This run uses the ASAP7 PDK with modified .lib files. The gates' delay, capacitance and power values were changed, so the results differ from those of the original ASAP7. The other PDK files (.lef, .gds, wire RC) are unchanged.

`src/rtl/instruction_id_tracker_pkg.sv`:
```
// Shared types and width helpers for the instruction ID tracker.
package instruction_id_tracker_pkg;

    // Per-ID lifecycle: FREE -> ALLOCATED -> ISSUED -> COMPLETE -> FREE
    typedef enum logic [1:0] {
        IdFree      = 2'd0,
        IdAllocated = 2'd1,
        IdIssued    = 2'd2,
        IdComplete  = 2'd3
    } id_status_t;

    // Index width for a pool of n IDs (at least one bit)
    function automatic int unsigned idx_w(input int unsigned n);
        return (n > 1) ? $clog2(n) : 1;
    endfunction

    // Width able to hold the values 0..n inclusive
    function automatic int unsigned cnt_w(input int unsigned n);
        return (n > 0) ? $clog2(n + 1) : 1;
    endfunction

endpackage

```
`src/rtl/instruction_id_tracker_retire_scan.sv`:
```
// id_retire_scan: counts consecutive COMPLETE entries from the head pointer (with wrap),
// capped at RETIRE_WIDTH and at the number of in-flight IDs.
module id_retire_scan
    import instruction_id_tracker_pkg::*;
#(
    parameter int unsigned NUM_IDS      = 8,
    parameter int unsigned RETIRE_WIDTH = 2,
    localparam int unsigned IDX_W = idx_w(NUM_IDS),
    localparam int unsigned CNT_W = IDX_W + 1,
    localparam int unsigned K_W   = cnt_w(RETIRE_WIDTH)
) (
    input  id_status_t [NUM_IDS-1:0] i_status,
    input  logic [IDX_W-1:0]         i_head,
    input  logic [CNT_W-1:0]         i_count,
    output logic [K_W-1:0]           o_k
);

    logic             w_run;
    logic [IDX_W-1:0] w_idx;

    // Stop at the first entry that is not COMPLETE so retirement stays in order
    always_comb begin
        o_k   = '0;
        w_run = 1'b1;
        w_idx = '0;
        for (int unsigned i = 0; i < RETIRE_WIDTH; i++) begin
            w_idx = i_head + IDX_W'(i);
            if (w_run && (CNT_W'(i) < i_count) && (i_status[w_idx] == IdComplete)) begin
                o_k = o_k + K_W'(1);
            end else begin
                w_run = 1'b0;
            end
        end
    end

endmodule

```
`src/rtl/instruction_id_tracker.sv`:
```
// instruction_id_tracker: per-ID lifecycle tracking with multi-port completion, in-order
// multi-wide retirement, flush rollback and operand-readiness queries.
// Optional feature macro: ID_TRACKER_STATS_EN adds o_stat_retired / o_stat_alloc_stall.
module instruction_id_tracker
    import instruction_id_tracker_pkg::*;
#(
    parameter int unsigned NUM_IDS            = 8,
    parameter int unsigned NUM_COMPLETE_PORTS = 4,
    parameter int unsigned RETIRE_WIDTH       = 2,
    parameter int unsigned NUM_QUERY_PORTS    = 2,
    localparam int unsigned IDX_W  = idx_w(NUM_IDS),
    localparam int unsigned CNT_W  = IDX_W + 1,
    localparam int unsigned RCNT_W = cnt_w(RETIRE_WIDTH)
) (
    input  logic                                     i_clk,
    input  logic                                     i_rst_n,
    input  logic                                     i_alloc_req,
    output logic                                     o_alloc_ready,
    output logic [IDX_W-1:0]                         o_alloc_id,
    input  logic                                     i_issue_valid,
    output logic [IDX_W-1:0]                         o_issue_id,
    output logic                                     o_issue_id_valid,
    input  logic [NUM_COMPLETE_PORTS-1:0]            i_complete_valid,
    input  logic [NUM_COMPLETE_PORTS-1:0][IDX_W-1:0] i_complete_id,
    input  logic                                     i_flush,
    output logic                                     o_retire_valid,
    output logic [IDX_W-1:0]                         o_retire_base_id,
    output logic [RCNT_W-1:0]                        o_retire_count,
    input  logic [NUM_QUERY_PORTS-1:0][IDX_W-1:0]    i_query_id,
    output logic [NUM_QUERY_PORTS-1:0]               o_query_pending,
`ifdef ID_TRACKER_STATS_EN
    output logic [31:0]                              o_stat_retired,
    output logic [31:0]                              o_stat_alloc_stall,
`endif
    output logic [CNT_W-1:0]                         o_inflight_count
);

    id_status_t [NUM_IDS-1:0] r_status;
    id_status_t [NUM_IDS-1:0] w_status_d;
    logic [IDX_W-1:0]         r_head, r_issue, r_alloc;
    logic [IDX_W-1:0]         w_head_d, w_issue_d, w_alloc_d;
    logic [CNT_W-1:0]         r_count, w_count_d;
    logic                     r_retire_valid;
    logic [IDX_W-1:0]         r_retire_base;
    logic [RCNT_W-1:0]        r_retire_count;
    logic [RCNT_W-1:0]        w_k;
    logic                     w_do_alloc, w_do_issue;
    logic [CNT_W-1:0]         w_n_alloc, w_flushed;

    id_retire_scan #(
        .NUM_IDS      (NUM_IDS),
        .RETIRE_WIDTH (RETIRE_WIDTH)
    ) u_retire_scan (
        .i_status (r_status),
        .i_head   (r_head),
        .i_count  (r_count),
        .o_k      (w_k)
    );

    assign o_alloc_ready    = (r_count < CNT_W'(NUM_IDS));
    assign o_alloc_id       = r_alloc;
    assign o_issue_id       = r_issue;
    assign o_issue_id_valid = (r_status[r_issue] == IdAllocated);
    assign o_inflight_count = r_count;
    assign o_retire_valid   = r_retire_valid;
    assign o_retire_base_id = r_retire_base;
    assign o_retire_count   = r_retire_count;

    // A flush cancels any allocation in the same cycle
    assign w_do_alloc = i_alloc_req && o_alloc_ready && !i_flush;
    assign w_do_issue = i_issue_valid && o_issue_id_valid;

    // Query ports report IDs still waiting for their result
    always_comb begin
        o_query_pending = '0;
        for (int unsigned q = 0; q < NUM_QUERY_PORTS; q++) begin
            o_query_pending[q] = (r_status[i_query_id[q]] == IdIssued);
        end
    end

    // Count ALLOCATED entries directly; pointer difference is ambiguous when the pool is full
    always_comb begin
        w_n_alloc = '0;
        for (int unsigned i = 0; i < NUM_IDS; i++) begin
            if (r_status[i] == IdAllocated) w_n_alloc = w_n_alloc + CNT_W'(1);
        end
    end

    // An entry issued during a flush survives it
    assign w_flushed = i_flush ? (w_n_alloc - CNT_W'(w_do_issue)) : '0;

    // Next-state status: complete, retire, flush, issue, allocate
    always_comb begin
        w_status_d = r_status;
        for (int unsigned p = 0; p < NUM_COMPLETE_PORTS; p++) begin
            if (i_complete_valid[p] && (r_status[i_complete_id[p]] == IdIssued)) begin
                w_status_d[i_complete_id[p]] = IdComplete;
            end
        end
        for (int unsigned i = 0; i < RETIRE_WIDTH; i++) begin
            if (RCNT_W'(i) < w_k) w_status_d[r_head + IDX_W'(i)] = IdFree;
        end
        if (i_flush) begin
            for (int unsigned i = 0; i < NUM_IDS; i++) begin
                if (r_status[i] == IdAllocated) w_status_d[i] = IdFree;
            end
        end
        if (w_do_issue) w_status_d[r_issue] = IdIssued;
        if (w_do_alloc) w_status_d[r_alloc] = IdAllocated;
    end

    // Next-state pointers and occupancy
    always_comb begin
        w_head_d  = r_head + IDX_W'(w_k);
        w_issue_d = r_issue + IDX_W'(w_do_issue);
        w_alloc_d = i_flush ? (r_issue + IDX_W'(w_do_issue)) : (r_alloc + IDX_W'(w_do_alloc));
        w_count_d = r_count + CNT_W'(w_do_alloc) - CNT_W'(w_k) - w_flushed;
    end

    // State and registered retire outputs
    always_ff @(posedge i_clk or negedge i_rst_n) begin
        if (!i_rst_n) begin
            r_status       <= {NUM_IDS{IdFree}};
            r_head         <= '0;
            r_issue        <= '0;
            r_alloc        <= '0;
            r_count        <= '0;
            r_retire_valid <= 1'b0;
            r_retire_base  <= '0;
            r_retire_count <= '0;
        end else begin
            r_status       <= w_status_d;
            r_head         <= w_head_d;
            r_issue        <= w_issue_d;
            r_alloc        <= w_alloc_d;
            r_count        <= w_count_d;
            r_retire_valid <= (w_k != '0);
            r_retire_base  <= r_head;
            r_retire_count <= w_k;
        end
    end

`ifdef ID_TRACKER_STATS_EN
    logic [31:0] r_stat_retired, r_stat_alloc_stall;

    // Free-running statistics, wrapping silently
    always_ff @(posedge i_clk or negedge i_rst_n) begin
        if (!i_rst_n) begin
            r_stat_retired     <= '0;
            r_stat_alloc_stall <= '0;
        end else begin
            r_stat_retired <= r_stat_retired + 32'(w_k);
            if (!i_alloc_req && !o_alloc_ready && !i_flush) begin
                r_stat_alloc_stall <= r_stat_alloc_stall + 32'd1;
            end
        end
    end

    assign o_stat_retired     = r_stat_retired;
    assign o_stat_alloc_stall = r_stat_alloc_stall;
`endif

`ifndef SYNTHESIS
    a_alloc_legal: assert property (@(posedge i_clk) disable iff (!i_rst_n)
        i_alloc_req |-> o_alloc_ready)
        else $error("alloc_req while alloc_ready is low");

    a_count_range: assert property (@(posedge i_clk) disable iff (!i_rst_n)
        r_count <= CNT_W'(NUM_IDS))
        else $error("inflight count exceeds pool size");

    // Stray completions are dropped by the logic; flag them without stopping simulation
    for (genvar p = 0; p < NUM_COMPLETE_PORTS; p++) begin : g_cmp_chk
        a_cmp_issued: assert property (@(posedge i_clk) disable iff (!i_rst_n)
            i_complete_valid[p] |-> (r_status[i_complete_id[p]] == IdIssued))
            else $warning("completion on port %0d for non-issued id %0d ignored",
                          p, i_complete_id[p]);
    end
`endif

endmodule

```
`config.mk`:
```
export PLATFORM = asap7
export DESIGN_NAME = instruction_id_tracker
export DESIGN_NICKNAME = d
export VERILOG_FILES = /design/src/rtl/instruction_id_tracker_pkg.sv /design/src/rtl/instruction_id_tracker_retire_scan.sv /design/src/rtl/instruction_id_tracker.sv
export SDC_FILE = /design/constraint.sdc
export NUM_CORES = 1
export LEC_CHECK = 0
export ABC_AREA = 1
export BC_NLDM_LIB_FILES = /design/modified/asap7sc7p5t_AO_RVT_FF_nldm_211120.lib /design/modified/asap7sc7p5t_INVBUF_RVT_FF_nldm_220122.lib /design/modified/asap7sc7p5t_OA_RVT_FF_nldm_211120.lib /design/modified/asap7sc7p5t_SIMPLE_RVT_FF_nldm_211120.lib /design/modified/asap7sc7p5t_SEQ_RVT_FF_nldm_220123.lib
export BUFFER_PORTS_ARGS = -buffer_cell BUFx2_ASAP7_75t_R
export CORE_MARGIN = 0.75
export CORE_UTILIZATION = 50
export CORNER = BC
export DETAILED_ROUTE_END_ITERATION = 7
export GPL_ROUTABILITY_DRIVEN = 0
export GPL_TIMING_DRIVEN = 1
export PLACE_DENSITY = 0.71
export SYNTH_ARGS = -nofsm -noshare
export SYNTH_HDL_FRONTEND = slang
export SYNTH_SLANG_ARGS = --single-unit
export TNS_END_PERCENT = 5
```
`constraint.sdc`:
```
# times in ps, capacitances in fF
create_clock -name i_clk -period 1120 [get_ports i_clk]
set_clock_uncertainty 5 [all_clocks]
set_input_delay 280 -clock i_clk [delete_from_list [all_inputs] [get_ports i_clk]]
set_output_delay 280 -clock i_clk [all_outputs]
set_load 0.5 [all_outputs]
```
`asap7_excerpts/config.mk`:
```
# Excerpt of asap7/config.mk
# A value set with ?= is a default, which the design's own settings replace.
export DONT_USE_CELLS          = *x1p*_ASAP7* *xp*_ASAP7*
export DONT_USE_CELLS          += SDF* ICG*
export IO_PLACER_H             ?= M4
export IO_PLACER_V             ?= M5
export MIN_ROUTING_LAYER       ?= M2
export MIN_CLK_ROUTING_LAYER   ?= M4
export MAX_ROUTING_LAYER       ?= M7
```
`asap7_excerpts/tech.lef`:
```
# Excerpt of asap7/lef/asap7_tech_1x_201209.lef
LAYER M2
  TYPE ROUTING ;
  DIRECTION HORIZONTAL ;
  WIDTH 0.018 ;
  PITCH 0.045 0.036 ;
END M2
LAYER M3
  TYPE ROUTING ;
  DIRECTION VERTICAL ;
  PITCH 0.036 ;
  WIDTH 0.018 ;
END M3
LAYER M4
  TYPE ROUTING ;
  DIRECTION HORIZONTAL ;
  PITCH 0.048 ;
  WIDTH 0.024 ;
END M4
LAYER M5
  TYPE ROUTING ;
  DIRECTION VERTICAL ;
  PITCH 0.048 ;
  WIDTH 0.024 ;
END M5
LAYER M6
  TYPE ROUTING ;
  DIRECTION HORIZONTAL ;
  PITCH 0.064 ;
  WIDTH 0.032 ;
END M6
LAYER M7
  TYPE ROUTING ;
  DIRECTION VERTICAL ;
  PITCH 0.064 ;
  WIDTH 0.032 ;
  TYPE ROUTING ;
  DIRECTION VERTICAL ;
END M7
# Excerpt of asap7/lef/asap7sc7p5t_28_R_1x_220121a.lef
SITE asap7sc7p5t
  CLASS CORE ;
  SIZE 0.054 BY 0.270 ;
END asap7sc7p5t
```
`asap7_excerpts/setRC.tcl`:
```
# Excerpt of asap7/setRC.tcl
# Resistance in kohm and capacitance in fF, per um of wire. Final timing uses extracted values instead.
set_layer_rc -layer M2 -resistance 4.62311E-02 -capacitance 1.84542E-01
set_layer_rc -layer M3 -resistance 3.63251E-02 -capacitance 1.53955E-01
set_layer_rc -layer M4 -resistance 2.03083E-02 -capacitance 1.89434E-01
set_layer_rc -layer M5 -resistance 1.93005E-02 -capacitance 1.71593E-01
set_layer_rc -layer M6 -resistance 1.18619E-02 -capacitance 1.76146E-01
set_layer_rc -layer M7 -resistance 1.25311E-02 -capacitance 1.47030E-01
set_wire_rc -signal -resistance 3.23151E-02 -capacitance 1.73323E-01
set_wire_rc -clock -resistance 5.13971E-02 -capacitance 1.44549E-01
```
`asap7_excerpts/modified/cells.lib`:
```
/* modified .lib: these are not the original PDK's values */
/* An excerpt, not the whole library; the values are the modified ones that the flow read. Cells:
   for some kinds of gate, the type with the most total area after synthesis of the first run. It
   also covers part of the worst setup path after synthesis of the first run. Some of that path's
   arcs have their delay table, with only the index points near the path's slews and loads. Where
   several tables fit an arc's edges, the slowest sets its delay; tables that set no delay on this
   path are left out. Further tables are examples, with their first few index points only. All files
   have the units and conditions of the first. Everything else is left out. */
/* /design/modified/asap7sc7p5t_AO_RVT_FF_nldm_211120.lib (modified) */
library (asap7sc7p5t_AO_RVT_FF_nldm_211120) {
  delay_model : table_lookup;
  capacitive_load_unit (1,ff);
  leakage_power_unit : "1pW";
  time_unit : "1ps";
  voltage_unit : "1V";
  input_threshold_pct_fall : 50;
  input_threshold_pct_rise : 50;
  nom_voltage : 0.77;
  output_threshold_pct_fall : 50;
  output_threshold_pct_rise : 50;
  slew_lower_threshold_pct_fall : 10;
  slew_lower_threshold_pct_rise : 10;
  slew_upper_threshold_pct_fall : 90;
  slew_upper_threshold_pct_rise : 90;
  lu_table_template (delay_template_7x7_x1) {
    variable_1 : input_net_transition;
    variable_2 : total_output_net_capacitance;
  }
  cell (AO21x1_ASAP7_75t_R) {
    area : 0.08748;
    pin (Y) {
      direction : output;
      function : "(A1 * A2) + (B)";
      timing () {
        related_pin : "B";
        timing_sense : positive_unate;
        timing_type : combinational;
        when : "(!A1 * A2)";
        cell_fall (delay_template_7x7_x1) {
          index_1 ("5, 10, 20");
          index_2 ("0.72, 1.44");
          values ( \
            "16.0349, 18.3707", \
            "17.2277, 19.5654", \
            "19.4626, 21.8234" \
          );
        }
      }
    }
    pin (A1) {
      direction : input;
      capacitance : 0.651008;
      rise_capacitance : 0.651008;
      fall_capacitance : 0.642177;
    }
    pin (A2) {
      direction : input;
      capacitance : 0.665882;
      rise_capacitance : 0.665882;
      fall_capacitance : 0.665701;
    }
    pin (B) {
      direction : input;
      capacitance : 0.666186;
      rise_capacitance : 0.658159;
      fall_capacitance : 0.666186;
    }
  }
  cell (AOI22x1_ASAP7_75t_R) {
    area : 0.1458;
    leakage_power () {
      value : 77.3029;
    }
    pin (Y) {
      direction : output;
      function : "(!A1 * !B1) + (!A1 * !B2) + (!A2 * !B1) + (!A2 * !B2)";
    }
    pin (A1) {
      direction : input;
      capacitance : 1.25886;
      rise_capacitance : 1.25886;
      fall_capacitance : 1.24102;
    }
    pin (A2) {
      direction : input;
      capacitance : 1.40171;
      rise_capacitance : 1.40171;
      fall_capacitance : 1.40126;
    }
    pin (B1) {
      direction : input;
      capacitance : 1.15835;
      rise_capacitance : 1.15758;
      fall_capacitance : 1.15835;
    }
    pin (B2) {
      direction : input;
      capacitance : 1.31099;
      rise_capacitance : 1.29565;
      fall_capacitance : 1.31099;
    }
  }
}
/* /design/modified/asap7sc7p5t_INVBUF_RVT_FF_nldm_220122.lib (modified) */
library (asap7sc7p5t_INVBUF_RVT_FF_nldm_211120) {
  lu_table_template (delay_template_7x7_x1) {
    variable_1 : input_net_transition;
    variable_2 : total_output_net_capacitance;
  }
  cell (BUFx2_ASAP7_75t_R) {
    area : 0.0729;
    leakage_power () {
      value : 65.2339;
    }
    pin (Y) {
      direction : output;
      function : "A";
      timing () {
        related_pin : "A";
        timing_sense : positive_unate;
        timing_type : combinational;
        cell_rise (delay_template_7x7_x1) {
          index_1 ("5, 10, 20");
          index_2 ("1.44, 2.88");
          values ( \
            "14.8863, 17.5691", \
            "16.675, 19.351", \
            "19.8449, 22.5042" \
          );
        }
      }
    }
    pin (A) {
      direction : input;
      capacitance : 0.519338;
      rise_capacitance : 0.519338;
      fall_capacitance : 0.519035;
    }
  }
  cell (INVx1_ASAP7_75t_R) {
    area : 0.04374;
    leakage_power () {
      value : 21.5267;
    }
    pin (Y) {
      direction : output;
      function : "!A";
      timing () {
        related_pin : "A";
        timing_sense : negative_unate;
        timing_type : combinational;
        cell_rise (delay_template_7x7_x1) {
          index_1 ("5, 10");
          index_2 ("0.72, 1.44");
          values ( \
            "5.35398, 7.38976", \
            "6.87759, 9.12331" \
          );
        }
      }
    }
    pin (A) {
      direction : input;
      capacitance : 0.724739;
      rise_capacitance : 0.724699;
      fall_capacitance : 0.724739;
    }
  }
}
/* /design/modified/asap7sc7p5t_OA_RVT_FF_nldm_211120.lib (modified) */
library (asap7sc7p5t_OA_RVT_FF_nldm_211120) {
  lu_table_template (delay_template_7x7_x1) {
    variable_1 : input_net_transition;
    variable_2 : total_output_net_capacitance;
  }
  cell (OA211x2_ASAP7_75t_R) {
    area : 0.11664;
    pin (Y) {
      direction : output;
      function : "(A1 * B * C) + (A2 * B * C)";
      timing () {
        related_pin : "B";
        timing_sense : positive_unate;
        timing_type : combinational;
        when : "(A1 * A2 * C)";
        cell_fall (delay_template_7x7_x1) {
          index_1 ("5, 10, 20");
          index_2 ("1.44, 2.88");
          values ( \
            "37.0778, 41.2522", \
            "39.374, 43.5436", \
            "43.9092, 48.0848" \
          );
        }
      }
    }
    pin (A1) {
      direction : input;
      capacitance : 0.633164;
      rise_capacitance : 0.627868;
      fall_capacitance : 0.633164;
    }
    pin (A2) {
      direction : input;
      capacitance : 0.66739;
      rise_capacitance : 0.666978;
      fall_capacitance : 0.66739;
    }
    pin (B) {
      direction : input;
      capacitance : 0.51131;
      rise_capacitance : 0.51131;
      fall_capacitance : 0.50344;
    }
    pin (C) {
      direction : input;
      capacitance : 0.523295;
      rise_capacitance : 0.523295;
      fall_capacitance : 0.513796;
    }
  }
  cell (OA21x2_ASAP7_75t_R) {
    area : 0.10206;
    leakage_power () {
      value : 78.1394;
    }
    pin (Y) {
      direction : output;
      function : "(A1 * B) + (A2 * B)";
      timing () {
        related_pin : "A2";
        timing_sense : positive_unate;
        timing_type : combinational;
        cell_fall (delay_template_7x7_x1) {
          index_1 ("5, 10, 20");
          index_2 ("1.44, 2.88");
          values ( \
            "24.4917, 28.0949", \
            "26.5175, 30.0468", \
            "30.8673, 34.4137" \
          );
        }
      }
    }
    pin (A1) {
      direction : input;
      capacitance : 0.723478;
      rise_capacitance : 0.71384;
      fall_capacitance : 0.723478;
    }
    pin (A2) {
      direction : input;
      capacitance : 0.758733;
      rise_capacitance : 0.758733;
      fall_capacitance : 0.758653;
    }
    pin (B) {
      direction : input;
      capacitance : 0.744496;
      rise_capacitance : 0.744496;
      fall_capacitance : 0.736225;
    }
  }
}
/* /design/modified/asap7sc7p5t_SIMPLE_RVT_FF_nldm_211120.lib (modified) */
library (asap7sc7p5t_SIMPLE_RVT_FF_nldm_250407) {
  lu_table_template (delay_template_7x7) {
    variable_1 : input_net_transition;
    variable_2 : total_output_net_capacitance;
  }
  power_lut_template (power_template_7x7) {
    variable_1 : input_transition_time;
    variable_2 : total_output_net_capacitance;
  }
  cell (AND3x1_ASAP7_75t_R) {
    area : 0.08748;
    cell_leakage_power : 61.903;
    leakage_power () {
      value : 61.903;
    }
    pin (Y) {
      direction : output;
      function : "(A * B * C)";
      timing () {
        related_pin : "A";
        timing_sense : positive_unate;
        timing_type : combinational;
        cell_rise (delay_template_7x7) {
          index_1 ("5, 10, 20");
          index_2 ("0.72, 1.44");
          values ( \
            "16.9965, 19.7588", \
            "18.3515, 21.0985", \
            "21.0374, 23.7988" \
          );
        }
      }
    }
    pin (A) {
      direction : input;
      capacitance : 0.725187;
      rise_capacitance : 0.724188;
      fall_capacitance : 0.725187;
    }
    pin (B) {
      direction : input;
      capacitance : 0.679816;
      rise_capacitance : 0.679816;
      fall_capacitance : 0.667416;
    }
    pin (C) {
      direction : input;
      capacitance : 0.716413;
      rise_capacitance : 0.716413;
      fall_capacitance : 0.703161;
    }
  }
  cell (FAx1_ASAP7_75t_R) {
    area : 0.20412;
    cell_leakage_power : 109.073;
    leakage_power () {
      value : 109.073;
    }
    pin (CON) {
      direction : output;
      function : "(!A * !B) + (!A * !CI) + (!B * !CI)";
      timing () {
        related_pin : "A";
        timing_sense : negative_unate;
        timing_type : combinational;
        cell_rise (delay_template_7x7) {
          index_1 ("5, 10");
          index_2 ("0.72, 1.44, 2.88");
          values ( \
            "19.805, 25.1347, 35.6768", \
            "21.7146, 27.0621, 37.6356" \
          );
        }
      }
    }
    pin (SN) {
      direction : output;
      function : "(A * B * !CI) + (A * !B * CI) + (!A * B * CI) + (!A * !B * !CI)";
    }
    pin (A) {
      direction : input;
      capacitance : 1.98198;
      rise_capacitance : 1.98198;
      fall_capacitance : 1.98016;
    }
    pin (B) {
      direction : input;
      capacitance : 2.17472;
      rise_capacitance : 2.17155;
      fall_capacitance : 2.17472;
    }
    pin (CI) {
      direction : input;
      capacitance : 1.60175;
      rise_capacitance : 1.59957;
      fall_capacitance : 1.60175;
    }
  }
  cell (NAND2x1_ASAP7_75t_R) {
    area : 0.08748;
    cell_leakage_power : 52.5764;
    leakage_power () {
      value : 52.5764;
    }
    pin (Y) {
      direction : output;
      function : "(!A) + (!B)";
      timing () {
        related_pin : "A";
        timing_sense : negative_unate;
        timing_type : combinational;
        cell_rise (delay_template_7x7) {
          index_1 ("5, 10");
          index_2 ("0.72, 1.44");
          values ( \
            "6.7468, 8.48876", \
            "8.17276, 9.92513" \
          );
        }
      }
      internal_power () {
        related_pin : "B";
        rise_power (power_template_7x7) {
          index_1 ("5, 10, 20");
          index_2 ("0.72, 1.44, 2.88");
          values ( \
            "0.170935, 0.186887, 0.201483", \
            "0.155903, 0.169743, 0.185841", \
            "0.150588, 0.158868, 0.169976" \
          );
        }
      }
    }
    pin (A) {
      direction : input;
      capacitance : 1.06819;
      rise_capacitance : 1.06819;
      fall_capacitance : 1.03486;
    }
    pin (B) {
      direction : input;
      capacitance : 1.06974;
      rise_capacitance : 1.06815;
      fall_capacitance : 1.06974;
    }
  }
  cell (NOR2x1_ASAP7_75t_R) {
    area : 0.08748;
    cell_leakage_power : 34.8634;
    leakage_power () {
      value : 34.8634;
    }
    pin (Y) {
      direction : output;
      function : "(!A * !B)";
      timing () {
        related_pin : "A";
        timing_sense : negative_unate;
        timing_type : combinational;
        cell_rise (delay_template_7x7) {
          index_1 ("5, 10");
          index_2 ("0.72, 1.44");
          values ( \
            "5.4229, 6.93272", \
            "6.39697, 7.95498" \
          );
        }
      }
      internal_power () {
        related_pin : "B";
        rise_power (power_template_7x7) {
          index_1 ("5, 10, 20");
          index_2 ("0.72, 1.44, 2.88");
          values ( \
            "0.407944, 0.417372, 0.424954", \
            "0.397462, 0.40528, 0.415584", \
            "0.39561, 0.399577, 0.406148" \
          );
        }
      }
    }
    pin (A) {
      direction : input;
      capacitance : 1.15481;
      rise_capacitance : 1.11592;
      fall_capacitance : 1.15481;
    }
    pin (B) {
      direction : input;
      capacitance : 1.17044;
      rise_capacitance : 1.17044;
      fall_capacitance : 1.16836;
    }
  }
  cell (OR4x1_ASAP7_75t_R) {
    area : 0.10206;
    cell_leakage_power : 53.9492;
    leakage_power () {
      value : 53.9492;
    }
    pin (Y) {
      direction : output;
      function : "(A) + (B) + (C) + (D)";
      timing () {
        related_pin : "A";
        timing_sense : positive_unate;
        timing_type : combinational;
        cell_rise (delay_template_7x7) {
          index_1 ("5, 10");
          index_2 ("0.72, 1.44");
          values ( \
            "10.0691, 12.1481", \
            "11.5078, 13.5893" \
          );
        }
      }
    }
    pin (A) {
      direction : input;
      capacitance : 0.729192;
      rise_capacitance : 0.729192;
      fall_capacitance : 0.727472;
    }
    pin (B) {
      direction : input;
      capacitance : 0.681146;
      rise_capacitance : 0.66838;
      fall_capacitance : 0.681146;
    }
    pin (C) {
      direction : input;
      capacitance : 0.679691;
      rise_capacitance : 0.665629;
      fall_capacitance : 0.679691;
    }
    pin (D) {
      direction : input;
      capacitance : 0.699792;
      rise_capacitance : 0.684504;
      fall_capacitance : 0.699792;
    }
  }
  cell (TIEHIx1_ASAP7_75t_R) {
    area : 0.04374;
    cell_leakage_power : 0.406478;
    leakage_power () {
      value : 0.406478;
    }
    pin (H) {
      direction : output;
      function : "1";
    }
  }
  cell (XOR2x2_ASAP7_75t_R) {
    area : 0.16038;
    cell_leakage_power : 107.25;
    leakage_power () {
      value : 107.25;
    }
    pin (Y) {
      direction : output;
      function : "(A * !B) + (!A * B)";
      timing () {
        related_pin : "A";
        timing_sense : non_unate;
        timing_type : combinational;
        cell_rise (delay_template_7x7) {
          index_1 ("5, 10, 20");
          index_2 ("1.44, 2.88, 5.76");
          values ( \
            "21.1238, 23.4879, 27.5124", \
            "22.4656, 24.8335, 28.8571", \
            "24.7992, 27.1691, 31.1953" \
          );
        }
      }
    }
    pin (A) {
      direction : input;
      capacitance : 0.816577;
      rise_capacitance : 0.75335;
      fall_capacitance : 0.816577;
    }
    pin (B) {
      direction : input;
      capacitance : 0.887027;
      rise_capacitance : 0.887027;
      fall_capacitance : 0.881664;
    }
  }
}
/* /design/modified/asap7sc7p5t_SEQ_RVT_FF_nldm_220123.lib (modified) */
library (asap7sc7p5t_SEQ_RVT_FF_nldm_220123) {
  lu_table_template (delay_template_7x7) {
    variable_1 : input_net_transition;
    variable_2 : total_output_net_capacitance;
  }
  power_lut_template (passive_power_template_7x1) {
    variable_1 : input_transition_time;
  }
  cell (DFFASRHQNx1_ASAP7_75t_R) {
    area : 0.37908;
    leakage_power () {
      value : 188.764;
    }
    pin (QN) {
      direction : output;
      function : "IQN";
      timing () {
        related_pin : "CLK";
        timing_sense : non_unate;
        timing_type : rising_edge;
        cell_rise (delay_template_7x7) {
          index_1 ("5, 10, 20");
          index_2 ("0.72, 1.44, 2.88");
          values ( \
            "43.9632, 48.1662, 55.1034", \
            "45.7662, 49.9812, 56.9217", \
            "48.9885, 53.2039, 60.1439" \
          );
        }
      }
    }
    pin (CLK) {
      direction : input;
      capacitance : 0.467931;
      rise_capacitance : 0.467931;
      fall_capacitance : 0.467751;
      internal_power () {
        when : "(!D * !RESETN * !SETN * !QN)";
        rise_power (passive_power_template_7x1) {
          index_1 ("5, 10, 20");
          values ( \
            "0.22077, 0.217576, 0.214482" \
          );
        }
      }
    }
    pin (D) {
      direction : input;
      capacitance : 0.579789;
      rise_capacitance : 0.579789;
      fall_capacitance : 0.577075;
    }
    pin (RESETN) {
      direction : input;
      capacitance : 0.746705;
      rise_capacitance : 0.746705;
      fall_capacitance : 0.744282;
    }
    pin (SETN) {
      direction : input;
      capacitance : 1.08295;
      rise_capacitance : 1.08076;
      fall_capacitance : 1.08295;
    }
    ff (IQN,IQNN) {
      clear : "!SETN";
      clocked_on : "CLK";
      next_state : "!D";
      preset : "!RESETN";
    }
  }
}
```
(results with the modified .lib)
## Yosys cells after proc, flatten, opt, wreduce, memory -nomap -nowiden

Cells that the tools add are included.
Widths: inputs -> output; s select.

| storage, ports and cells | value |
|---|---|
| flip-flop bits (word level) | 35 |
| output and inout bits | 20 |
| word-level logic and storage cells | 169 |

| operators by class | value |
|---|---|
| bitwise operators | 14 |
| $add $sub $neg | 16 |
| mux-type cells | 64 |
| reductions and logical operators | 20 |
| eq/ne operators | 17 |
| magnitude comparators | 23 |

Operator list:

| cell | count |
|---|---|
| $mux 16 | 9 |
| $or 16x16->16 | 4 |
| $bmux 2 s3 | 9 |
| $mux 2 | 26 |
| $demux 2 s3 | 8 |
| $lt 3x4->1 const B | 10 |
| $and 16x16->16 | 2 |
| $mux 4 | 8 |
| $not 16->16 | 2 |
| $add 4x1->4 const B | 7 |
| $ge 3x1->1 const B | 8 |
| $eq 2x1->1 const B | 9 |
| $logic_and 1x1->1 | 18 |
| $and 8x8->8 | 2 |
| $eq 2x2->1 const B | 8 |
| $not 8->8 | 2 |
| $or 8x8->8 | 2 |
| $lt 1x4->1 const A | 2 |
| $add 3x1->3 | 2 |
| $add 4x1->4 | 1 |
| $lt 1x2->1 const A | 2 |
| $lt 4x4->1 const B | 1 |
| $sub 4x1->4 | 1 |
| $sub 4x2->4 | 1 |
| 8 further kinds | 10 |

## Longest topological paths before layout

Gate-level depths: netlist of the first run.

| depth | value |
|---|---|
| depth after elaboration | 22 |
| gate-level depth with buffers | 22 |
| gate-level depth less buffers | 21 |

## Modules after synthesis

Synthesis of the first run repeated with hierarchy kept, for this count alone.

| unflattened totals | value |
|---|---|
| cells, all modules | 597 |
| area total of the unflattened synthesis | 69.517 µm² |

Modules (own cells, without submodules):

| module | cells an instance | seq. area each (µm²) | instances | area each (µm²) |
|---|---|---|---|---|
| instruction_id_tracker | 548 | 13.268 | 1 | 64.327 |
| id_retire_scan | 49 | 0.000 | 1 | 5.190 |

## Worst setup path after synthesis of the first run

OpenSTA, ideal clock, no wires.

| timing | value |
|---|---|
| kind | input to output |
| from | input i_query_id[0] (netlist name) |
| to | output o_query_pending[0] |
| required time | 835.0 ps |
| path slack | 462.3 ps |
| arrival | 372.7 ps |
| stages | 4 |
| cell sequence | AO21x1 -> OA211x2 -> OA21x2 -> AO21x1 |

| on the way | value |
|---|---|
| word-level cells in the longest chain between the ends | 3 |

RTL lines:

| item | RTL line | RTL |
|---|---|---|
| from (decl) | instruction_id_tracker.sv:29 | `input logic [NUM_QUERY_PORTS-1:0][IDX_W-1:0] i_query_id,` |
| $bmux 2 s3 | instruction_id_tracker.sv:77 | `o_query_pending[q] = (r_status[i_query_id[q]] == IdIssued);` |
| $mux 2 (implied by the code) | instruction_id_tracker.sv:77 |  |
| $eq 2x2->1 | instruction_id_tracker.sv:77 |  |
| to (decl) | instruction_id_tracker.sv:30 | `output logic [NUM_QUERY_PORTS-1:0] o_query_pending,` |

Every way passes these cells. The select of a mux whose other input is x is not followed.

## Worst setup path after layout of the first run

| timing | value |
|---|---|
| from | input i_query_id[3] (netlist name) |
| to | output o_query_pending[1] |

The elaborated chain is that of the path after synthesis.

## The excerpt's cells in the synthesized netlist of the first run

Instances and area:

| cell type | count | area (µm²) |
|---|---|---|
| DFFASRHQNx1 | 35 | 13.268 |
| NOR2x1 | 84 | 7.348 |
| NAND2x1 | 71 | 6.211 |
| INVx1 | 76 | 3.324 |
| XOR2x2 | 16 | 2.566 |
| AND3x1 | 26 | 2.274 |
| AOI22x1 | 15 | 2.187 |
| AO21x1 | 20 | 1.750 |
| OR4x1 | 17 | 1.735 |
| OA21x2 | 13 | 1.327 |
| BUFx2 | 14 | 1.021 |
| FAx1 | 5 | 1.021 |
| OA211x2 | 6 | 0.700 |
| TIEHIx1 | 1 | 0.044 |
| other types (30) | 202 | 25.107 |
| all cells | 601 | 69.882 |

## Cell delays on the worst setup path before layout of the first run

OpenSTA, ideal clock, no wires.

| start of the path | value |
|---|---|
| kind | input to output |
| input arrival | 280.0 ps |

Arc by arc:

| cell type | arc | transitions | slew at the input (ps) | fanout | load (fF) | cell delay (ps) | output arrival (ps) |
|---|---|---|---|---|---|---|---|
| AO21x1 | B to Y | fall to fall | 0.0 | 1 | 0.50 | 14.1 | 294.1 |
| OA211x2 | B to Y | fall to fall | 7.0 | 1 | 0.76 | 36.0 | 330.2 |
| OA21x2 | A2 to Y | fall to fall | 13.8 | 1 | 0.67 | 26.3 | 356.4 |
| AO21x1 | B to Y | fall to fall | 9.1 | 1 | 0.50 | 16.3 | 372.7 |

| end of the path | value |
|---|---|
| arrival | 372.7 ps |
| required time | 835.0 ps |
| path slack | 462.3 ps |

(results with the modified .lib)
==> flow_summary.toml, run 1 <==
[floorplanning]
start_util_pct = 51.1
coreArea_um2 = 137
die_y_um = 13.3
row_count = 43
die-width_um = 13.3
ioPinCount = 47
die_area_um2 = 177

[critical_path]
cp-end-kind = "output port"
crit_arrival_ps = 413
r2r_setup_slack_ps = 433
endpoint = "o_query_pending[1]"
crit_path_cell_trace = "BUFx2 > AO21x1 > OA211x2 > OA21x2 > AO21x1 > BUFx2"
slowest_delay_ps = 37
r2r-end = "o_inflight_count[3]"
startpoint_type = "input pin"
crit_start = "i_query_id[3]"
cp_max_fo = 5
slowest_stage = "OA211x2"
crit_required_ps = 835
r2r_cells = 19
reg2reg_from = "r_status[0]"
timing_worst_setup_path_type = "input pin to output port"

[drt]
drt_iter0_drc = 80
dr.pass1.iters = 3
ant_nets = 0
num_vias = 5210
routedWlPerCell_um = 2.05
viasPerCell = 7.02
drc_errors = 0
drt-total-wl_um = 1520

[synthesis]
ys_ff_latch = 35
netlist_area_um2 = 69.9
ys_types = 44
syn_area_per_cell_um2 = 0.116
yosysTopAreaCellShare_pct = 19.0
yosysTopAreaCell = "DFFASRHQNx1"
syn_inst = 601
async_reset_ff_share_pct = 100
yosysWarnings = 1
synth.area.top_cells = "DFFASRHQNx1 19%, NOR2x1 11%, NOR3x1 10%, NAND2x1 8.9%, INVx1 4.8%"
yosysSeqAreaShare_pct = 19.0
synth_ff_type = "DFFASRHQNx1"

[cts]
clockBufferDepth = 2
numCtsBuffers = 5
cts_resized = 0
postCtsHoldBufs = 0
htree_num_levels = 2
clock_sinks = 35
post-cts-setup-buffers = 0
clock_latency_ps = 49
cts-root-buf = "BUFx4"
cts_tree = "done"
clk_pin_slew_ps = 20

[run_status]
outcome = "finished, final reports clean"

[placed_design]
numPortBuffers = 46
place_area_um2 = 74.0
hpwl_um = 1200

[timing]
slew_violations = 0
rsz0062_at_grt = "no"
hold_violations = 0
max_freq_mhz = 1430
tightest_slew_ps = 145
relSlewSlack_pct = 54.7
min_period_ps = 698
period_share_pct = 62.3
setup_viol_count_final = 0
tns_ps = 0

[global_route]
grt_max_degree = 36
overflow = 0
track_usage_pct = 10.6
grt_pass1_wl_um = 2390
grt_pass1_vias = 4798

[final_layout]
nFillCells = 745
finish.net_count = 687
drive_gt1_share_pct = 23.3
insertedDiodeCount = 0
final_cell_mix = "84 x NOR2x1, 76 x INVx1, 71 x NAND2x1"
syn2layout_area_growth_pct = 7.01
final_cell_area_um2 = 74.8
multiInputGateArea_um2 = 49.1
layout_commonest_cell = "NOR2x1"
ff_latch_area_um2 = 13.3

[worst_hold_path]
hp-class = "flop to flop"
min-delay-start = "o_alloc_id[0]"

[flow_run]
drv_cap = 0

[power_and_ir_drop]
p_leak_nw = 32.5
ir_drop_mv = 3.03
p_per_area_mw_per_mm2 = 7260
-- final cells by class --
cell class | count | area share [%]
inverter | 89 | 5.71
clock inverter | 2 | 0.175
tie | 35 | 2.05
sequential | 35 | 17.7
multi-input combinational | 443 | 65.6
tap | 86 | 3.35
clock buffer | 6 | 0.838
timing repair buffer | 46 | 4.48
-- stage by stage --
| step | setup slack (ps) | total power [mW] | util (%) | hold slack (ps) | std cells |
|---|---|---|---|---|---|
| 2_1_floorplan | 462 | 0.478 | - | 45.9 | 635 |
| 3_3_place_gp | 426 | 0.513 | 54.2 | 57.7 | 734 |
| 3_5_place_dp | 423 | 0.518 | 54.2 | 58.9 | 734 |
| 4_1_cts | 423 | 0.543 | 54.7 | 60.0 | 742 |
| 5_1_grt | 406 | 0.566 | 54.7 | 62.1 | 742 |
| 6_report | 422 | 0.543 | 54.7 | 60.3 | 742 |
-- kinds of logic (layout without fill, tap and decap cells) --
group / Yosys count / in the layout / share of synthesized area [%]
AND/OR/NAND/NOR: 327 / 327 / 49.0
XOR/XNOR: 21 / 21 / 4.90
flip-flops: 35 / 35 / 19.0
AO/OA/AOI/OAI: 89 / 89 / 14.7
buffers and inverters: 122 / 143 / 10.7
adder cells (fa/ha/maj): 6 / 6 / 1.65
other: 1 / 35 / 0.0626
-- how the worst min path moves through the flow --
stage	depth (start not counted)	endpoint	slack [ps]
after floorplan	1	o_retire_base_id[2]	46
after detailed placement	2	o_alloc_id[0]	59
after CTS	2	o_alloc_id[0]	60
after global placement	2	o_alloc_id[0]	58
final	2	o_alloc_id[0]	60
after global routing	2	o_alloc_id[0]	62
-- cells in the mapped netlist (2+ instances only) --
cell type	instances
OR2x2	15
NOR2x1	84
NAND2x2	7
NOR2x2	10
INVx3	2
OR4x1	17
OR5x1	2
AOI21x1	14
BUFx4f	3
BUFx6f	4
AND3x1	26
AOI211x1	3
BUFx3	10
AOI22x1	15
BUFx2	14
INVx5	3
NOR3x1	44
NAND2x1	71
NOR3x2	2
AND2x2	14
FAx1	5
INVx2	7
OA21x2	13
DFFASRHQNx1	35
AND4x1	7
INVx1	76
AO22x1	3
OAI21x1	10
XOR2x2	16
AND5x1	2
AO32x1	4
OR3x1	18
AO21x1	20
XOR2x1	3
OA211x2	6
NAND3x1	8
-- registers in the layout, indices dropped and copies added (netlist names) --
signal            cells
r_status             16
o_inflight_count      4
o_retire_count        2
o_issue_id            3
r_head                3
o_retire_base_id      3
o_retire_valid        1
o_alloc_id            3
-- power by group --
part | switching, mW | internal (mW)
sequential | 0.0562 | 0.0525
combinational | 0.269 | 0.142
clock | 0.0165 | 0.00726
-- worst max-delay path: cells and delay by family --
kind | cells | cell delay, ps
compound gates | 4 | 99
buf+inv | 2 | 33
-- routing by layer --
metal / up-vias / GRT usage, % / wire [µm]
M1: 2016 / - / -
M2: 2879 / 25.1 / 597
M3: 285 / 22.6 / 783
M4: 30 / 1.55 / 119
M5: 0 / 1.67 / 23
M6: 0 / 0 / 0
M7: - / 0 / 0
(Power assumes the default switching activity.)
==> inputs of run 2 (changes only) <==
--- a/config.mk
+++ b/config.mk
@@ -5,7 +5,7 @@
 export SDC_FILE = /design/constraint.sdc
 export NUM_CORES = 1
 export LEC_CHECK = 0
-export ABC_AREA = 1
+export ABC_AREA = 0
 export BC_NLDM_LIB_FILES = /design/modified/asap7sc7p5t_AO_RVT_FF_nldm_211120.lib /design/modified/asap7sc7p5t_INVBUF_RVT_FF_nldm_220122.lib /design/modified/asap7sc7p5t_OA_RVT_FF_nldm_211120.lib /design/modified/asap7sc7p5t_SIMPLE_RVT_FF_nldm_211120.lib /design/modified/asap7sc7p5t_SEQ_RVT_FF_nldm_220123.lib
 export BUFFER_PORTS_ARGS = -buffer_cell BUFx2_ASAP7_75t_R
 export CORE_MARGIN = 0.75
@@ -14,7 +14,7 @@
 export DETAILED_ROUTE_END_ITERATION = 7
 export GPL_ROUTABILITY_DRIVEN = 0
 export GPL_TIMING_DRIVEN = 1
-export PLACE_DENSITY = 0.71
+export PLACE_DENSITY = 0.74
 export SYNTH_ARGS = -nofsm -noshare
 export SYNTH_HDL_FRONTEND = slang
 export SYNTH_SLANG_ARGS = --single-unit
==> constraint.sdc (replaced) <==
# times in ps, capacitances in fF
create_clock -name i_clk -period 580 [get_ports i_clk]
set_clock_uncertainty 5 [all_clocks]
set_input_delay 145 -clock i_clk [delete_from_list [all_inputs] [get_ports i_clk]]
set_output_delay 145 -clock i_clk [all_outputs]
set_load 0.5 [all_outputs]
(results with the modified .lib)
==> run 2 against run 1 <==
The flow now finishes with violations (negative setup slack). Area after synthesis fell by 10%. Synthesized cell count decreased by 11%. Cell area is 7.5% lower. Non-clock buffer count increased by 35.
==> flow_summary.toml, run 2 <==
[critical_path]
r2r-end = "o_inflight_count[3]"
cp_max_fo = 3
cp-end-kind = "flop"
r2r_setup_slack_ps = -40
crit_required_ps = 607
reg2reg_from = "r_status[4]"
timing_worst_setup_path_type = "flop to flop"
r2r_cells = 22
crit_arrival_ps = 648
endpoint = "o_inflight_count[3]"
crit_start = "r_status[4]"
startpoint_type = "flop"

[synthesis]
synth_common_cells = "61 x INVx1, 39 x NAND2x1, 38 x AND2x2, 37 x OR3x1, 35 x DFFASRHQNx1"
netlist_area_um2 = 62.6
yosysTopAreaCell = "DFFASRHQNx1"
synth_ff_type = "DFFASRHQNx1"
async_reset_ff_share_pct = 100
ys_ff_latch = 35
yosysSeqAreaShare_pct = 21.2
yosysTopAreaCellShare_pct = 21.2
syn_inst = 534
syn_area_per_cell_um2 = 0.117
yosysWarnings = 1
synth.area.top_cells = "DFFASRHQNx1 21%, NAND2x1 5.5%, AND2x2 5.3%, OA211x2 5.2%, OR3x1 5.2%"
ys_types = 49
synth_most_common_cell = "INVx1"

[final_layout]
drive_gt1_share_pct = 38.7
syn2layout_area_growth_pct = 10.5
multiInputGateArea_um2 = 41.4
largest_register_ff_count = 16
insertedDiodeCount = 0
nFillCells = 669
ff_latch_area_um2 = 13.3
finish.net_count = 643
top_register = "r_status"
final_cell_mix = "58 x INVx1, 48 x BUFx2, 39 x NAND2x1"
layout_commonest_cell = "INVx1"

[cts]
cts_tree = "done"
clk_pin_slew_ps = 18
numCtsBuffers = 5
clockBufferDepth = 2
clock_sinks = 35
clock_latency_ps = 48
cts-root-buf = "BUFx4"
htree_num_levels = 2
cts_resized = 0

[timing]
setup_viol_count_final = 2
tns_ps = -43.2
holdWs_ps = 71.7
slew_violations = 0
fin_ws_ps = -40.4
period_share_pct = 107
rsz0062_at_grt = "yes"
relSlewSlack_pct = 56.1
max_freq_mhz = 1610
hold_violations = 0
min_period_ps = 620
tightest_slew_ps = 140

[drt]
dr.pass1.iters = 5
routedWlPerCell_um = 2.25
drt-total-wl_um = 1560
num_vias = 5499
viasPerCell = 7.92
ant_nets = 0
drt_iter0_drc = 225
drc_errors = 0

[floorplanning]
coreArea_um2 = 124
ioPinCount = 47
die_y_um = 12.7
die-width_um = 12.7
start_util_pct = 50.6
die_area_um2 = 161
row_count = 41

[run_status]
outcome = "finished, violations left"
violations = "negative setup slack"

[placed_design]
hpwl_um = 1180
numPortBuffers = 46

[power_and_ir_drop]
p_leak_nw = 32.8
p_total_mw = 1.15
p_per_area_mw_per_mm2 = 16600
ir_drop_mv = 7.50

[global_route]
grt_pass1_wl_um = 2380
grt_max_degree = 36
overflow = 0
grt_pass1_vias = 4682
track_usage_pct = 11.5

[flow_run]
drv_cap = 0

[worst_hold_path]
hp-class = "flop to flop"
## run 2: changes by cell type after synthesis, sizes merged, moves of 13 or more
cell,delta
XNOR2,+16
AND2,+28
NOR2,-79
OR3,+20
XOR2,-13
INV,-19
OA211,+22
NOR3,-45
NAND2,-39
## run 2: worst min-delay path by stage
stage                        startpoint             endpoint  slack, ps  cells after the start
after floorplan               r_head[2]  o_retire_base_id[2]         45                      1
after global placement    o_alloc_id[2]          r_status[5]         70                      1
after detailed placement  o_alloc_id[2]          r_status[5]         71                      1
after CTS                 o_alloc_id[2]          r_status[5]         70                      1
after global routing      o_alloc_id[2]          r_status[5]         73                      1
final                     o_alloc_id[2]          r_status[5]         72                      1
## run 2: per-layer routing
layer  up-vias  part of all wire (%)  wire length [µm]  global-route usage, %
M1        1980                     -                 -                      -
M7           -                     0                 0                      0
M4          61                    14               226                   3.01
M3         520                    50               780                   23.7
M5           4                   1.6                25                   1.16
M6           2                     0                 0                      0
M2        2932                    34               530                   27.9
## run 2: cells by family (layout without fill, tap and decap cells)
kind of cell | count (synthesis) | after routing | share of synthesized area, %
buffers and inverters | 115 | 159 | 12.9
AO/OA/AOI/OAI | 137 | 137 | 25.5
flip-flops | 35 | 35 | 21.2
XOR/XNOR | 24 | 24 | 6.22
AND/OR/NAND/NOR | 215 | 215 | 32.1
other | 1 | 35 | 0.0699
adder cells (fa/ha/maj) | 7 | 7 | 2.05
## run 2: power by group
group | total (mW) | switching (mW) | internal (mW) | leakage [nW]
Sequential | 0.177 | 0.0713 | 0.106 | 3.95
Clock | 0.0434 | 0.0299 | 0.0134 | 0.372
Combinational | 0.929 | 0.549 | 0.380 | 28.5
Total | 1.15 | 0.650 | 0.499 | 32.8
## run 2: critical path: stages, from the launching register on
cell,delay [ps]
DFFASRHQNx1,60
INVx3,10
AND2x4,15
XOR2x2,21
XNOR2x2,24
FAx1,58
INVx1,19
AND3x4,25
INVx3,6
FAx1,52
INVx1,16
OR4x1,27
OA33x2,42
OA211x2,44
AO21x1,20
AO31x2,16
OA31x2,28
XNOR2x1,16
XNOR2x1,16
FAx1,23
XOR2x2,27
XNOR2x2,19
XNOR2x1,13
## run 2: through the flow
| step | setup slack (ps) | area (µm²) | utilization [%] | instances |
|---|---|---|---|---|
| 6_report | -40.4 | 69.2 | 55.9 | 694 |
| 5_1_grt | -53.2 | 69.2 | 55.9 | 694 |
| 4_1_cts | -34.4 | 69.1 | 55.8 | 693 |
| 3_5_place_dp | -39.2 | 68.2 | 55.1 | 683 |
| 3_3_place_gp | -22.7 | 68.2 | 55.1 | 683 |
| 2_1_floorplan | -64.5 | 64.4 | - | 568 |
## run 2: cell type report
class | instances | share of cell area [%]
well taps | 82 | 3.46
tie cells | 35 | 2.21
flip-flops and latches | 35 | 19.2
repair buffers | 81 | 9.28
multi-input cells | 383 | 59.8
clock inverters | 1 | 0.0843
clock buffers | 7 | 0.949
inverters | 70 | 5.00
## run 2: what timing repair did
action / CTS / global route
hold buffers: 0 / 0
endpoints found under the setup margin: 2 / 2
setup buffers: 2 / 1
pin swaps: 6 / 1
==> inputs of run 3 (changes only) <==
--- a/config.mk
+++ b/config.mk
@@ -7,7 +7,7 @@
 export LEC_CHECK = 0
 export ABC_AREA = 0
 export BC_NLDM_LIB_FILES = /design/modified/asap7sc7p5t_AO_RVT_FF_nldm_211120.lib /design/modified/asap7sc7p5t_INVBUF_RVT_FF_nldm_220122.lib /design/modified/asap7sc7p5t_OA_RVT_FF_nldm_211120.lib /design/modified/asap7sc7p5t_SIMPLE_RVT_FF_nldm_211120.lib /design/modified/asap7sc7p5t_SEQ_RVT_FF_nldm_220123.lib
-export BUFFER_PORTS_ARGS = -buffer_cell BUFx2_ASAP7_75t_R
+export BUFFER_PORTS_ARGS = -buffer_cell BUFx4_ASAP7_75t_R
 export CORE_MARGIN = 0.75
 export CORE_UTILIZATION = 50
 export CORNER = BC
(results with the modified .lib)
==> run 3 against run 2 <==
The run still ends with negative setup slack unresolved. Clock power hardly changed. Critical path depth stayed put. Hold slack worse by 0.11 ps. Wire length is 0.13% lower. Sequential power hardly changed. Die area stayed put. Core utilization is 1.0 points higher. Non-clock buffer count is 1 lower. Register-to-register slack better by 10 ps.
==> flow_summary.toml, run 3 (synthesis results as in run 2) <==
[floorplanning]
start_util_pct = 50.6
coreArea_um2 = 124
die_y_um = 12.7
row_count = 41
ioPinCount = 47
die-width_um = 12.7
die_area_um2 = 161

[final_layout]
nFillCells = 690
layout_commonest_cell = "INVx1"
largest_register_ff_count = 16
final_cell_mix = "58 x INVx1, 51 x BUFx4, 39 x NAND2x1"
multiInputGateArea_um2 = 41.4
finish.net_count = 642
syn2layout_area_growth_pct = 12.5
final_util_pct = 56.9
insertedDiodeCount = 0
top_register = "r_status"
ff_latch_area_um2 = 13.3
drive_gt1_share_pct = 38.6

[critical_path]
crit_arrival_ps = 639
startpoint_type = "flop"
reg2reg_from = "r_status[4]"
timing_worst_setup_path_type = "flop to flop"
cp_max_fo = 3
cp-end-kind = "flop"
crit_start = "r_status[4]"
crit_path_cell_trace = "INVx3 > AND2x4 > XOR2x2 > XNOR2x2 > FAx1 > INVx1 > AND3x4 > INVx3 > FAx1 > INVx1 > OR4x1 > OA33x2 > OA211x2 > AO21x1 > AO31x2 > OA31x2 > XNOR2x1 > XNOR2x1 > FAx1 > XOR2x2 > XNOR2x2 > XNOR2x1"
slowest_delay_ps = 60
slowest_stage = "DFFASRHQNx1"
crit_required_ps = 609

[cts]
postCtsHoldBufs = 0
cts_tree = "done"
numCtsBuffers = 5
cts-root-buf = "BUFx4"
clock_sinks = 35
clock_latency_ps = 49
cts_resized = 0
htree_num_levels = 2
clockBufferDepth = 2
clk_pin_slew_ps = 19

[placed_design]
hpwl_um = 1190
numPortBuffers = 46

[flow_run]
drv_cap = 0

[drt]
drt_iter0_drc = 238
dr.pass1.iters = 4
viasPerCell = 7.91
routedWlPerCell_um = 2.25
drc_errors = 0
ant_nets = 0
drt-total-wl_um = 1560
num_vias = 5479

[global_route]
overflow = 0
grt_pass1_wl_um = 2430
grt_max_degree = 36
grt_pass1_vias = 4831
track_usage_pct = 11.7

[power_and_ir_drop]
p_per_area_mw_per_mm2 = 16400
ir_drop_mv = 8.56
p_total_mw = 1.15
p_leak_nw = 33.8

[worst_hold_path]
min-delay-start = "o_alloc_id[0]"
hp-class = "flop to flop"

[timing]
hold_violations = 0
rsz0062_at_grt = "yes"
period_share_pct = 105
tightest_slew_ps = 113
relSlewSlack_pct = 64.7
slew_violations = 0
fin_ws_ps = -30.1
setup_viol_count_final = 1
max_freq_mhz = 1640
min_period_ps = 610

[run_status]
outcome = "finished, violations left"
violations = "negative setup slack"
## run 3: cell types whose count changed in the layout (fill, tap and decap cells not counted)
cell   delta
BUFx2    -46
BUFx4    +46
BUFx3     -1
## run 3: path summary, 6_finish.rpt
path | to | slack, ps | cells after the start
setup / recovery | o_inflight_count[3] | -30 | 22
hold / removal | r_status[9] | 72 | 2
max in group asynchronous | o_retire_base_id[0] | 445 | 1
hold reg to reg | r_status[9] | 72 | 2
min in group asynchronous | o_alloc_id[2] | 96 | 1
setup reg to reg | o_inflight_count[3] | -30 | 22
## run 3: repair_timing
| action | CTS | global route |
|---|---|---|
| hold endpoints to repair | 0 | 0 |
| endpoints found under the setup margin | 1 | 2 |
| setup buffers | 1 | 1 |
| pin swaps | 6 | 1 |
## run 3: layout make-up
cell class,instances,area share (%)
Multi-Input combinational cell,383,58.8
Tap cell,82,3.40
Clock buffer,7,0.932
Tie cell,35,2.17
Timing Repair Buffer,80,10.9
Sequential cell,35,18.8
Inverter,70,4.91
Clock inverter,1,0.0828
## run 3: where the power goes
group,switching (mW),leakage (nW),internal (mW)
sequential,0.0711,3.95,0.106
combinational,0.545,29.5,0.387
clock,0.0301,0.372,0.0134
## run 3: routing by layer
metal | global-route usage (%) | vias up | wire length (µm)
M1 | - | 1979 | -
M2 | 28.5 | 2949 | 535
M3 | 24.4 | 506 | 779
M4 | 2.69 | 45 | 227
M5 | 1.21 | 0 | 20
M6 | 0 | 0 | 0
M7 | 0 | - | 0
## run 3: per-stage QoR
stage / setup TNS [ps] / hold WS (ps) / cell area (µm²) / setup slack (ps) / cells
global placement: -23.4 / 69.9 / 69.5 / -23.4 / 683
global route: -62.5 / 73.8 / 70.4 / -49.1 / 693
detailed placement: -30.8 / 71.0 / 69.5 / -30.8 / 683
finish: -30.1 / 71.6 / 70.4 / -30.1 / 693
floorplan: -88.2 / 45.1 / 64.4 / -64.5 / 568
CTS: -27.1 / 69.9 / 70.3 / -27.1 / 692
## run 3: critical path: cells and delay by family, from the launching register on
family          cells  cell delay [ps]
compound gates      5              149
xor+xnor            7              136
fa+ha+maj           3              131
buf+inv             4               46
flops               1               60
simple gates        3               67
